--- config.mk ---
export PLATFORM = asap7
export DESIGN_NAME = memory_stage_mc
export DESIGN_NICKNAME = d
export VERILOG_FILES = /design/src/rtl/memory_stage_mc.sv
export SDC_FILE = /design/constraint.sdc
export NUM_CORES = 1
export LEC_CHECK = 0
export ABC_AREA = 1
export ABC_CLOCK_PERIOD_IN_PS = 720
export BUFFER_PORTS_ARGS = -buffer_cell BUFx2_ASAP7_75t_R
export CAP_MARGIN = 10
export CORE_ASPECT_RATIO = 1.4
export CORE_MARGIN = 3
export CORE_UTILIZATION = 53
export CORNER = TC
export DETAILED_ROUTE_END_ITERATION = 6
export PLACE_DENSITY = 0.85
export SYNTH_ARGS = -nofsm -noshare
export SYNTH_HDL_FRONTEND = slang
export SYNTH_SLANG_ARGS = --single-unit
--- constraint.sdc ---
# times in ps, capacitances in fF
create_clock -name clk_i -period 720 [get_ports clk_i]
set_clock_uncertainty 15 [all_clocks]
set_input_delay 144 -clock clk_i [delete_from_list [all_inputs] [get_ports clk_i]]
set_output_delay 144 -clock clk_i [all_outputs]
set_load 0.5 [all_outputs]
--- src/rtl/memory_stage_mc.sv ---
// Multicycle memory stage: pipeline registers between execute and writeback, with a
// valid/ready data-memory request channel, byte-lane alignment and misalignment detection.
package rvga_pkg;
  typedef struct packed {
    logic [2:0] funct3;
    logic       dmem_r_v;
    logic       dmem_w_v;
    logic       br_v;
    logic       jmp_v;
    logic       rf_w_v;
    logic [4:0] rd_addr;
  } rvga_cword;

  typedef struct packed {
    logic [63:0] pc;
    logic [63:0] alu_result;
  } rvga_dword;
endpackage

module memory_stage_mc
  import rvga_pkg::*;
#(
  parameter int unsigned width_p = 32,
  localparam int unsigned bytes_p = width_p / 8,
  localparam int unsigned off_w = $clog2(bytes_p)
) (
  input  logic               clk_i,
  input  logic               rst_i,
  input  logic               stall_v_i,
  input  rvga_cword          cword_i,
  output rvga_cword          cword_o,
  input  rvga_dword          dword_i,
  output rvga_dword          dword_o,
  input  logic [width_p-1:0] alu_result_i,
  input  logic               bru_result_i,
  input  logic [width_p-1:0] st_data_i,
  output logic               dmem_req_v_o,
  input  logic               dmem_req_ready_i,
  output logic               dmem_we_o,
  output logic [width_p-1:0] dmem_addr_o,
  output logic [width_p-1:0] dmem_wdata_o,
  output logic [bytes_p-1:0] dmem_wmask_o,
  input  logic               dmem_resp_v_i,
  input  logic [width_p-1:0] dmem_rdata_i,
  output logic [width_p-1:0] alu_or_ld_result_o,
  output logic               btaken_o,
  output logic               br_v_o,
  output logic               mem_stall_o,
  output logic               misaligned_o
);

  typedef logic [width_p-1:0] word_t;
  typedef enum logic [1:0] {StIdle, StReq, StResp, StDone} state_e;

  state_e    state, state_next;
  rvga_cword cword_r;
  rvga_dword dword_r, dword_cap;
  word_t     st_data_r;
  logic      bru_r;
  word_t     ld_r;

  logic               cap;
  logic               issue_in;
  logic               req;
  logic               store_r;
  word_t              addr_r;
  logic [off_w-1:0]   off;
  logic [1:0]         size;
  logic [7:0]         size_mask;
  word_t              shifted;
  word_t              load_ext;

  // Size 11 (double) has no legal encoding on a 32-bit datapath.
  function automatic logic misaligned_f(input logic [1:0] sz, input logic [2:0] a);
    logic m;
    m = 1'b0;
    unique case (sz)
      2'b00: m = 1'b0;
      2'b01: m = a[0];
      2'b10: m = (a[1:0] != 2'b00);
      2'b11: m = (width_p == 32) || (a != 3'b000);
      default: m = 1'b0;
    endcase
    return m;
  endfunction

  assign cap      = ~stall_v_i & ~mem_stall_o;
  assign issue_in = (cword_i.dmem_r_v | cword_i.dmem_w_v) &
                    ~misaligned_f(cword_i.funct3[1:0], alu_result_i[2:0]);

  always_comb begin
    dword_cap            = dword_i;
    dword_cap.alu_result = 64'(alu_result_i);
  end

  always_ff @(posedge clk_i) begin
    if (rst_i) begin
      state     <= StIdle;
      cword_r   <= '0;
      dword_r   <= '0;
      st_data_r <= '0;
      bru_r     <= 1'b0;
      ld_r      <= '0;
    end else begin
      state <= state_next;
      if (cap) begin
        cword_r   <= cword_i;
        dword_r   <= dword_cap;
        st_data_r <= st_data_i;
        bru_r     <= bru_result_i;
      end
      if (state == StResp && dmem_resp_v_i) begin
        ld_r <= dmem_rdata_i;
      end
    end
  end

  always_comb begin
    state_next = state;
    if (cap) begin
      state_next = issue_in ? StReq : StIdle;
    end else begin
      unique case (state)
        StReq:   if (dmem_req_ready_i) state_next = StResp;
        StResp:  if (dmem_resp_v_i) state_next = StDone;
        default: state_next = state;
      endcase
    end
  end

  assign addr_r       = dword_r.alu_result[width_p-1:0];
  assign off          = addr_r[off_w-1:0];
  assign size         = cword_r.funct3[1:0];
  assign req          = (state == StReq);
  assign store_r      = cword_r.dmem_w_v;
  assign mem_stall_o  = (state == StReq) || (state == StResp);
  assign misaligned_o = (cword_r.dmem_r_v | cword_r.dmem_w_v) & misaligned_f(size, addr_r[2:0]);

  always_comb begin
    size_mask = 8'h01;
    unique case (size)
      2'b00:   size_mask = 8'h01;
      2'b01:   size_mask = 8'h03;
      2'b10:   size_mask = 8'h0F;
      2'b11:   size_mask = 8'hFF;
      default: size_mask = 8'h01;
    endcase
  end

  // Request fields are driven only while requesting so idle outputs read as zero.
  assign dmem_req_v_o = req;
  assign dmem_we_o    = req & store_r;
  assign dmem_addr_o  = req ? (addr_r & ~word_t'(bytes_p - 1)) : '0;
  assign dmem_wdata_o = (req & store_r) ? (st_data_r << {off, 3'b000}) : '0;
  assign dmem_wmask_o = (req & store_r) ? (size_mask[bytes_p-1:0] << off) : '0;

  assign shifted = ld_r >> {off, 3'b000};

  always_comb begin
    load_ext = shifted;
    unique case (size)
      2'b00: load_ext = cword_r.funct3[2] ? word_t'(shifted[7:0])
                                          : word_t'($signed(shifted[7:0]));
      2'b01: load_ext = cword_r.funct3[2] ? word_t'(shifted[15:0])
                                          : word_t'($signed(shifted[15:0]));
      2'b10: load_ext = cword_r.funct3[2] ? word_t'(shifted[31:0])
                                          : word_t'($signed(shifted[31:0]));
      default: load_ext = shifted;
    endcase
  end

  assign alu_or_ld_result_o = misaligned_o     ? '0 :
                              cword_r.dmem_r_v ? load_ext : addr_r;

  assign btaken_o = cword_r.jmp_v | (cword_r.br_v & bru_r);
  assign br_v_o   = cword_r.jmp_v | cword_r.br_v;
  assign cword_o  = cword_r;
  assign dword_o  = dword_r;

endmodule
==> impl_metrics.env, run 1 <==
export IMPL_synth_compound_area_share_pct=37.3
export IMPL_route_antenna_remaining_nets=0
export IMPL_cts_htree_levels=4
export IMPL_synth_comb_area_leader="compound AO/OA/AOI/OAI gates"
export IMPL_initial_utilization_pct=54.0
export IMPL_crit_path_end_kind="output pin"
export IMPL_drt_iter0_drc=340
export IMPL_drc=0
export IMPL_synth_top_cell_by_area="DFFHQNx1"
export IMPL_cts_sinks=176
export IMPL_io_pin_count=490
export IMPL_clkTransAtPathRegs_ps=19
export IMPL_critPathKind="register to output pin"
export IMPL_stdcell_area_sq_um=179
export IMPL_rows=72
export IMPL_reg2reg_slack_ps=215
export IMPL_grt_pass1_vias=11000
export IMPL_viasPerCell=6.98
export IMPL_cts_buffers=17
export IMPL_critPathLaunchType="register"
export IMPL_ys_seq_area_share_pct=34.7
export IMPL_post_cts_setup_buffers=0
export IMPL_clock_power_share_pct=28.6
export IMPL_die_y_um=25.8
export IMPL_wl_per_cell_um=2.82
export IMPL_place_area_sq_um=170
export IMPL_portBuffers=391
export IMPL_power_density_nw_per_um2=5270
export IMPL_ys_warn_count=1
export IMPL_die_width_um=20.1
export IMPL_synthSimpleGateAreaFrac_pct=14.4
export IMPL_dieArea_sq_um=519
export IMPL_layout_common_cells="BUFx2 (391), AOI21x1 (212), DFFHQNx1 (174)"
export IMPL_synth_area_leaders="DFFHQNx1 (35%), AOI21x1 (17%), OAI21x1 (13%), NAND2x1 (6.7%), BUFx2 (4.1%)"
export IMPL_swShare_pct=35.9
export IMPL_grt_ovfl_total=0
export IMPL_dr_pass1_iters=4
export IMPL_netlist_instances=1182
export IMPL_tns_ps=0
export IMPL_setup_viol=0
export IMPL_synth_cell_types=30
export IMPL_power_internal_w=0.000603
export IMPL_core_area_sq_um=274
export IMPL_dp_slack_ps=170
export IMPL_power_switching_w=0.000337
export IMPL_num_vias=11600
export IMPL_antennaDiodeCount=0
export IMPL_synth_xor_area_share_pct=0.108
export IMPL_use_m4_pct=10.1
export IMPL_holdWs_ps=37.7
export IMPL_drive_gt1_share_pct=35.3
export IMPL_layout_nets=1748
export IMPL_hold_viol=0
export IMPL_slew_headroom_pct=16.3
export IMPL_gp_congestion=0.585
export IMPL_crit_arrival_ps=492
export IMPL_cts_tree="built"
export IMPL_hold_class="register to register"
export IMPL_worstPathRequired_ps=561
export IMPL_fmax_mhz=1540
export IMPL_hpwl_um=3920
export IMPL_synth_top_area_share_pct=34.7
export IMPL_p_leak_nw=150
export IMPL_final_common_cell="BUFx2"
export IMPL_ir_worst_vdd_uv=2050
export IMPL_drv_cap=0
export IMPL_avgSynthCellArea_sq_um=0.125
export IMPL_status="finished clean"
export IMPL_p_seq_share_pct=40.1
export IMPL_grt_util_m2_pct=18.3
export IMPL_rsz0062_at_grt="false"
export IMPL_use_m3_pct=18.2
export IMPL_synth_seq_cells=176
export IMPL_cts_buffer_depth=2
export IMPL_insertion_delay_ps=87
export IMPL_final_max_slew_violation_count=0
export IMPL_grt_max_degree=191
export IMPL_syn_to_final_growth_pct=20.6
export IMPL_wl_m2_um=1370
export IMPL_min_period_over_period_pct=90.4
export IMPL_period_minus_slack_ps=651
export IMPL_cts_root_buf="BUFx4"
export IMPL_cts_resized=0
export IMPL_worstMarginPinSlew_ps=268
export IMPL_busiest_layer="M2"
export IMPL_grt_use_total_pct=10.7
export IMPL_grt_pass1_wl_um=6790
export IMPL_wl_m3_um=1900
export IMPL_cp_max_fo=21
export IMPL_synth_fa_ha_area_share_pct=0.0886
export IMPL_fillCellCount=1448
export IMPL_routed_wl_m4_um=921
export IMPL_layout_setup_ws_ps=69.0
export IMPL_drt_total_wl_um=4680
export IMPL_hold_buffers=0
export IMPL_comb_power_share_pct=31.3
export IMPL_syn_area_sq_um=148
[per-layer routing]
layer / vias up / share of wire [%]
M3: 818 / 41
M7: - / 0
M2: 6053 / 29
M6: 8 / 0
M4: 229 / 20
M1: 4486 / -
M5: 10 / 10
[metrics by stage]
step	utilization [%]	cells	total power, W
floorplan	-	1215	0.000615
global placement	62.2	1629	0.000677
detailed placement	62.2	1629	0.000682
CTS	65.0	1661	0.000943
global route	65.2	1662	0.000972
finish	65.2	1662	0.000941
[sequential cells by signal, summed over array words and instances (netlist names)]
signal / flops
dword_o: 96
ld_r: 32
st_data_r: 32
cword_o: 12
state: 2
bru_r: 1
store_r: 1
[cells by family after synthesis]
family | count (synthesis)
AO/OA/AOI/OAI | 488
buffers and inverters | 277
AND/OR/NAND/NOR | 238
flip-flops | 176
XOR/XNOR | 1
adder cells (fa/ha/maj) | 1
other | 1
[critical path: stages (launching register included)]
cell	delay, ps
DFFHQNx2	101
INVx3	57
NOR2x2	63
NAND2x1	31
OAI21x1	67
NAND2x1	34
AOI21x1	15
BUFx2	24
[power by group through the flow]
stage	sequential, W	clock [W]	combinational, W
global placement	0.000387	0	0.000290
CTS	0.000378	0.000271	0.000294
floorplan	0.000381	0	0.000235
detailed placement	0.000388	0	0.000293
finish	0.000377	0.000270	0.000294
global route	0.000380	0.000281	0.000311
[path summary, 6_finish.rpt]
| kind | startpoint | end | depth (start not counted) |
|---|---|---|---|
| setup / recovery | dword_o[0]$_SDFFE_PP0P_ | alu_or_ld_result_o[15] | 7 |
| hold reg to reg | dword_o[119]$_SDFFE_PP0P_ | dword_o[119]$_SDFFE_PP0P_ | 1 |
| hold / removal | dword_o[119]$_SDFFE_PP0P_ | dword_o[119]$_SDFFE_PP0P_ | 1 |
| setup reg to reg | state[1]$_SDFFE_PP0P_ | st_data_r[23]$_SDFFE_PP0P_ | 7 |
[layout make-up]
type                       instances  area (sq um)  area share [%]
timing repair buffer             407          30.5            17.1
sequential                       176          51.4            28.8
clock inverter                    13          3.38            1.89
multi-input combinational        728          76.9            43.1
inverter                         141          6.43            3.60
tap                              144          4.20            2.35
clock buffer                      19          4.24            2.38
tie                               34          1.49           0.833
[Yosys cell counts]
master and number:
AND2x2 27, AND3x1 56, AO21x1 55, AOI211x1 2, AOI21x1 212, AOI22x1 2, BUFx12f 10, BUFx2 83
BUFx3 20, BUFx4 3, BUFx5 4, BUFx6f 16, DFFHQNx1 176, INVx1 136, INVx2 3, INVx3 2
MAJx2 1, NAND2x1 114, NAND3x1 3, NOR2x1 25, NOR2x2 4, NOR3x1 1, OA211x2 33, OA21x2 22
OAI21x1 160, OAI22x1 2, OR2x2 1, OR3x1 7, TIELOx1 1, XOR2x2 1
Note: power is estimated with default switching activity, not from simulation.
==> run 2, diff against run 1 <==
- ABC_CLOCK_PERIOD_IN_PS: 720 -> 840
- clock period: 720 -> 840 ps (I/O delays scaled with it)
==> run 2 against run 1 <==
Register-to-register slack better by 190 ps; largest cell class unchanged; clock power down 23%; sequential power down 14%; critical endpoint is now alu_or_ld_result_o[7]; via count down 1.1%; count of clock-buffer cells in the layout up 2; non-clock buffer count down 7.
==> impl_metrics.env, run 2 (synthesis gave the netlist of run 1 again) <==
export IMPL_status="finished clean"
export IMPL_critical_path_buf_inv_count=2
export IMPL_min_period_over_period_pct=81.4
export IMPL_die_y_um=25.8
export IMPL_power_w=0.000782
export IMPL_fmax_mhz=1460
export IMPL_holdPathEnd="dword_o[111]$_SDFFE_PP0P_"
export IMPL_fillCellCount=1408
export IMPL_critPathLaunchType="register"
export IMPL_grt_pass1_wl_um=6640
export IMPL_cts_htree_levels=4
export IMPL_grt_use_total_pct=10.4
export IMPL_rows=72
export IMPL_grt_max_degree=149
export IMPL_drt_iter0_drc=304
export IMPL_power_density_nw_per_um2=4450
export IMPL_wl_per_cell_um=2.78
export IMPL_worstPathRequired_ps=657
export IMPL_drv_cap=0
export IMPL_hold_depth=1
export IMPL_stdcell_area_sq_um=176
export IMPL_comb_power_share_pct=31.8
export IMPL_dieArea_sq_um=519
export IMPL_rsz0062_at_grt="false"
export IMPL_portBuffers=391
export IMPL_cts_sinks=176
export IMPL_insertion_delay_ps=86
export IMPL_crit_chain="INVx1, OA21x2, NOR2x2, NOR2x2, AOI21x1, BUFx2"
export IMPL_crit_path_end_kind="output pin"
export IMPL_place_area_sq_um=170
export IMPL_num_vias=11500
export IMPL_cp_slowest_stage_delay_ps=111
export IMPL_gp_congestion=0.602
export IMPL_critPathKind="register to output pin"
export IMPL_cts_tree="built"
export IMPL_p_seq_share_pct=41.6
export IMPL_ir_worst_vdd_uv=2020
export IMPL_hold_viol=0
export IMPL_syn_to_final_growth_pct=18.7
export IMPL_crit_path_start="dword_o[1]$_SDFFE_PP0P_"
export IMPL_cp_max_fo=25
export IMPL_setup_viol=0
export IMPL_final_common_cell="BUFx2"
export IMPL_drc=0
export IMPL_cp_top_family="simple AND/OR/NAND/NOR gates"
export IMPL_route_antenna_remaining_nets=0
export IMPL_clock_power_share_pct=26.6
export IMPL_swShare_pct=35.5
export IMPL_cts_buffers=17
export IMPL_viasPerCell=6.93
export IMPL_core_area_sq_um=274
export IMPL_critPathSlowestCell="DFFHQNx1"
export IMPL_min_from="dword_o[111]$_SDFFE_PP0P_"
export IMPL_power_switching_w=0.000278
export IMPL_antennaDiodeCount=0
export IMPL_fin_util_pct=64.2
export IMPL_die_width_um=20.1
export IMPL_hold_buffers=0
export IMPL_final_cells=1655
export IMPL_dp_cells=1623
export IMPL_final_max_slew_violation_count=0
export IMPL_r2r_cells=6
export IMPL_r2r_end="dword_o[90]$_SDFFE_PP0P_"
export IMPL_crit_arrival_ps=501
export IMPL_cts_buffer_depth=2
export IMPL_dr_pass1_iters=4
export IMPL_r2r_start="state[1]$_SDFFE_PP0P_"
export IMPL_slew_headroom_pct=23.7
export IMPL_crit_top_cell="NOR2x2"
export IMPL_period_minus_slack_ps=684
export IMPL_layout_common_cells="BUFx2 (391), AOI21x1 (212), DFFHQNx1 (174)"
export IMPL_layout_nets=1741
export IMPL_reg2reg_slack_ps=404
export IMPL_cts_resized=0
export IMPL_cts_root_buf="BUFx4"
export IMPL_post_cts_setup_buffers=0
export IMPL_drt_total_wl_um=4610
export IMPL_power_internal_w=0.000504
export IMPL_largest_register_ffs=96
export IMPL_drive_gt1_share_pct=35.0
export IMPL_initial_utilization_pct=54.0
export IMPL_clkTransAtPathRegs_ps=19
export IMPL_grt_pass1_vias=10900
export IMPL_p_leak_nw=148
export IMPL_grt_ovfl_total=0
export IMPL_hold_class="register to register"
export IMPL_tns_ps=0
export IMPL_hpwl_um=3860
export IMPL_worstMarginPinSlew_ps=244
export IMPL_io_pin_count=490
==> run 2: cell count changes in the layout (fill, tap and decap cells not counted), sizes merged <==
cell / previous run / this run
CKINVDC: 9 / 3
BUF: 426 / 421
INV: 145 / 149
==> run 2: power by group through the flow <==
| stage | logic [W] | clock network [W] | registers (W) |
|---|---|---|---|
| floorplan | 0.000201 | 0 | 0.000326 |
| CTS | 0.000250 | 0.000211 | 0.000326 |
| detailed placement | 0.000249 | 0 | 0.000334 |
| global placement | 0.000246 | 0 | 0.000334 |
| finish | 0.000249 | 0.000208 | 0.000325 |
| global route | 0.000264 | 0.000218 | 0.000327 |
==> run 2: layout make-up <==
class                      count  area, sq um  area share (%)
tie                           34         1.49           0.846
clock buffer                  21         4.01            2.28
tap                          144         4.20            2.39
timing repair buffer         400         29.6            16.9
inverter                     141         6.43            3.66
clock inverter                11         1.79            1.02
multi-input combinational    728         76.9            43.7
sequential                   176         51.4            29.2
==> run 2: worst max-delay path by stage <==
stage	to	slack, ps	cells after the start
6_report	alu_or_ld_result_o[7]	156	6
5_1_grt	alu_or_ld_result_o[7]	130	6
4_1_cts	alu_or_ld_result_o[7]	146	6
3_5_place_dp	alu_or_ld_result_o[7]	243	6
3_3_place_gp	alu_or_ld_result_o[7]	247	6
2_1_floorplan	alu_or_ld_result_o[15]	415	7
==> run 2: worst register-to-register path: stages, from the launching register on <==
cell      delay (ps)
DFFHQNx1          80
XOR2x2            52
NOR2x2            26
INVx11            56
BUFx10            71
OAI21x1           98
AOI21x1           19
==> run 2: stage by stage <==
stage               hold slack, ps  setup WS [ps]
finish                        37.5            156
global route                  39.5            130
CTS                           38.2            146
detailed placement            38.1            243
global placement              37.6            247
floorplan                     36.3            415
==> run 2: per-layer routing <==
layer	global-route usage (%)	wire (um)
M2	17.7	1350
M3	17.8	1870
M4	10.2	921
M5	6.53	459
M6	0	6
M7	0	0
==> run 3, diff against run 2 <==
- ABC_CLOCK_PERIOD_IN_PS: 840 -> 590
- CORE_UTILIZATION: 53 -> 45
- PLACE_DENSITY: 0.85 -> 0.77
- clock period: 840 -> 590 ps (I/O delays scaled with it)
==> run 3 against run 2 <==
Hold slack lost 3.5 ps; non-clock buffer count up 14; power grew 48%; final area increased by 1.5%; critical path depth grew 1; sequential power rose by 42%; cell count up 1.6%; largest power group unchanged; flip-flop and latch count is the same; count of clock-buffer cells in the layout grew 3; core utilization shrank 8.7 points; sequential share of layout area down 0.44 points; setup slack worse by 130 ps.
==> impl_metrics.env, run 3 (synthesis gave the netlist of run 1 again) <==
export IMPL_slew_headroom_pct=24.6
export IMPL_place_area_sq_um=171
export IMPL_crit_arrival_ps=426
export IMPL_cts_htree_levels=4
export IMPL_fmax_mhz=1790
export IMPL_critPathLaunchType="register"
export IMPL_cts_buffer_depth=2
export IMPL_power_density_nw_per_um2=6490
export IMPL_dieArea_sq_um=586
export IMPL_drive_gt1_share_pct=35.6
export IMPL_critPathKind="register to output pin"
export IMPL_tns_ps=0
export IMPL_dp_slack_ps=111
export IMPL_stdcell_area_sq_um=178
export IMPL_period_minus_slack_ps=559
export IMPL_hold_class="input port to register"
export IMPL_worstMarginPinSlew_ps=241
export IMPL_io_pin_count=490
export IMPL_initial_utilization_pct=46.0
export IMPL_gp_congestion=0.610
export IMPL_use_m4_pct=8.95
export IMPL_rsz0062_at_grt="false"
export IMPL_drt_iter0_drc=350
export IMPL_cp_max_fo=25
export IMPL_status="finished clean"
export IMPL_layout_setup_ws_ps=31.2
export IMPL_insertion_delay_ps=86
export IMPL_use_m3_pct=16.3
export IMPL_viasPerCell=6.82
export IMPL_worstPathRequired_ps=457
export IMPL_syn_to_final_growth_pct=20.6
export IMPL_cts_sinks=176
export IMPL_hpwl_um=3970
export IMPL_largest_register_ffs=96
export IMPL_fillCellCount=1808
export IMPL_crit_top_cell="NOR2x2"
export IMPL_ir_worst_vdd_uv=2420
export IMPL_final_cells=1681
export IMPL_critPathSlowestCell="DFFHQNx1"
export IMPL_busiest_layer="M3"
export IMPL_p_leak_nw=152
export IMPL_final_common_cell="BUFx2"
export IMPL_hold_viol=0
export IMPL_grt_use_total_pct=9.44
export IMPL_setup_viol=0
export IMPL_dr_pass1_iters=4
export IMPL_wl_per_cell_um=2.81
export IMPL_grt_pass1_wl_um=6760
export IMPL_drc=0
export IMPL_crit_path_end_kind="output pin"
export IMPL_cts_root_buf="BUFx4"
export IMPL_drv_cap=0
export IMPL_die_width_um=21.3
export IMPL_num_vias=11500
export IMPL_dp_cells=1646
export IMPL_cts_tree="built"
export IMPL_grt_pass1_vias=11000
export IMPL_min_period_over_period_pct=94.7
export IMPL_core_area_sq_um=322
export IMPL_route_antenna_remaining_nets=0
export IMPL_drt_total_wl_um=4720
export IMPL_clkTransAtPathRegs_ps=20
export IMPL_rows=78
export IMPL_grt_util_m2_pct=15.3
export IMPL_critical_path_buf_inv_count=3
export IMPL_layout_nets=1755
export IMPL_cp_slowest_stage_delay_ps=79
export IMPL_grt_max_degree=150
export IMPL_antennaDiodeCount=0
export IMPL_cp_top_family="buffers and inverters"
export IMPL_cts_buffers=17
export IMPL_grt_ovfl_total=0
export IMPL_die_y_um=27.5
export IMPL_final_max_slew_violation_count=0
export IMPL_layout_common_cells="BUFx2 (391), AOI21x1 (212), DFFHQNx1 (174)"
export IMPL_portBuffers=391
export IMPL_crit_chain="INVx1, OA21x2, NOR2x2, NOR2x2, BUFx6f, AOI211x1, BUFx2"
## run 3: cell count changes in the layout (fill, tap and decap cells not counted), sizes merged
cell	delta
INV	-2
BUF	+17
CKINVDC	-1
## run 3: timing repair
item                       CTS  global route
gates resized for setup      0             0
setup endpoints to repair    0            10
setup buffers                0             2
hold buffers                 0             0
## run 3: cell type report
type / count / area (sq um) / share of cell area (%)
Inverter: 141 / 6.43 / 3.60
Tap cell: 156 / 4.55 / 2.55
Clock buffer: 24 / 5.09 / 2.85
Clock inverter: 8 / 1.33 / 0.743
Multi-Input combinational cell: 728 / 76.9 / 43.1
Timing Repair Buffer: 414 / 31.4 / 17.6
Tie cell: 34 / 1.49 / 0.833
Sequential cell: 176 / 51.4 / 28.8
## run 3: worst min-delay path, stage by stage
cell     delay, ps
BUFx2           16
OAI21x1         11
AOI21x1          9
## run 3: path summary, 6_finish.rpt
path	startpoint	to	slack, ps	cells after the start
setup / recovery	dword_o[1]$_SDFFE_PP0P_	alu_or_ld_result_o[1]	31	7
hold reg to reg	dword_o[105]$_SDFFE_PP0P_	dword_o[105]$_SDFFE_PP0P_	38	1
setup reg to reg	state[1]$_SDFFE_PP0P_	st_data_r[31]$_SDFFE_PP0P_	159	7
hold / removal	st_data_i[6]	st_data_r[6]$_SDFFE_PP0P_	34	3
## run 3: layer usage
layer / wire (um) / part of all wire [%]
M2: 1340 / 28
M3: 1930 / 41
M6: 0 / 0
M7: 0 / 0
M5: 552 / 12
M4: 897 / 19
## run 3: power by group
| part | internal, W | switching, W |
|---|---|---|
| Sequential | 0.000418 | 0.0000419 |
| Clock | 0.000189 | 0.000147 |
| Combinational | 0.000152 | 0.000210 |
## run 3: through the flow
step           utilization, %  hold slack (ps)  total power [W]
6_report                 55.5             34.0          0.00116
3_5_place_dp             53.2             38.1         0.000835
3_3_place_gp             53.2             37.6         0.000830
2_1_floorplan               -             36.3         0.000751
4_1_cts                  55.2             28.5          0.00116
5_1_grt                  55.5             27.9          0.00120
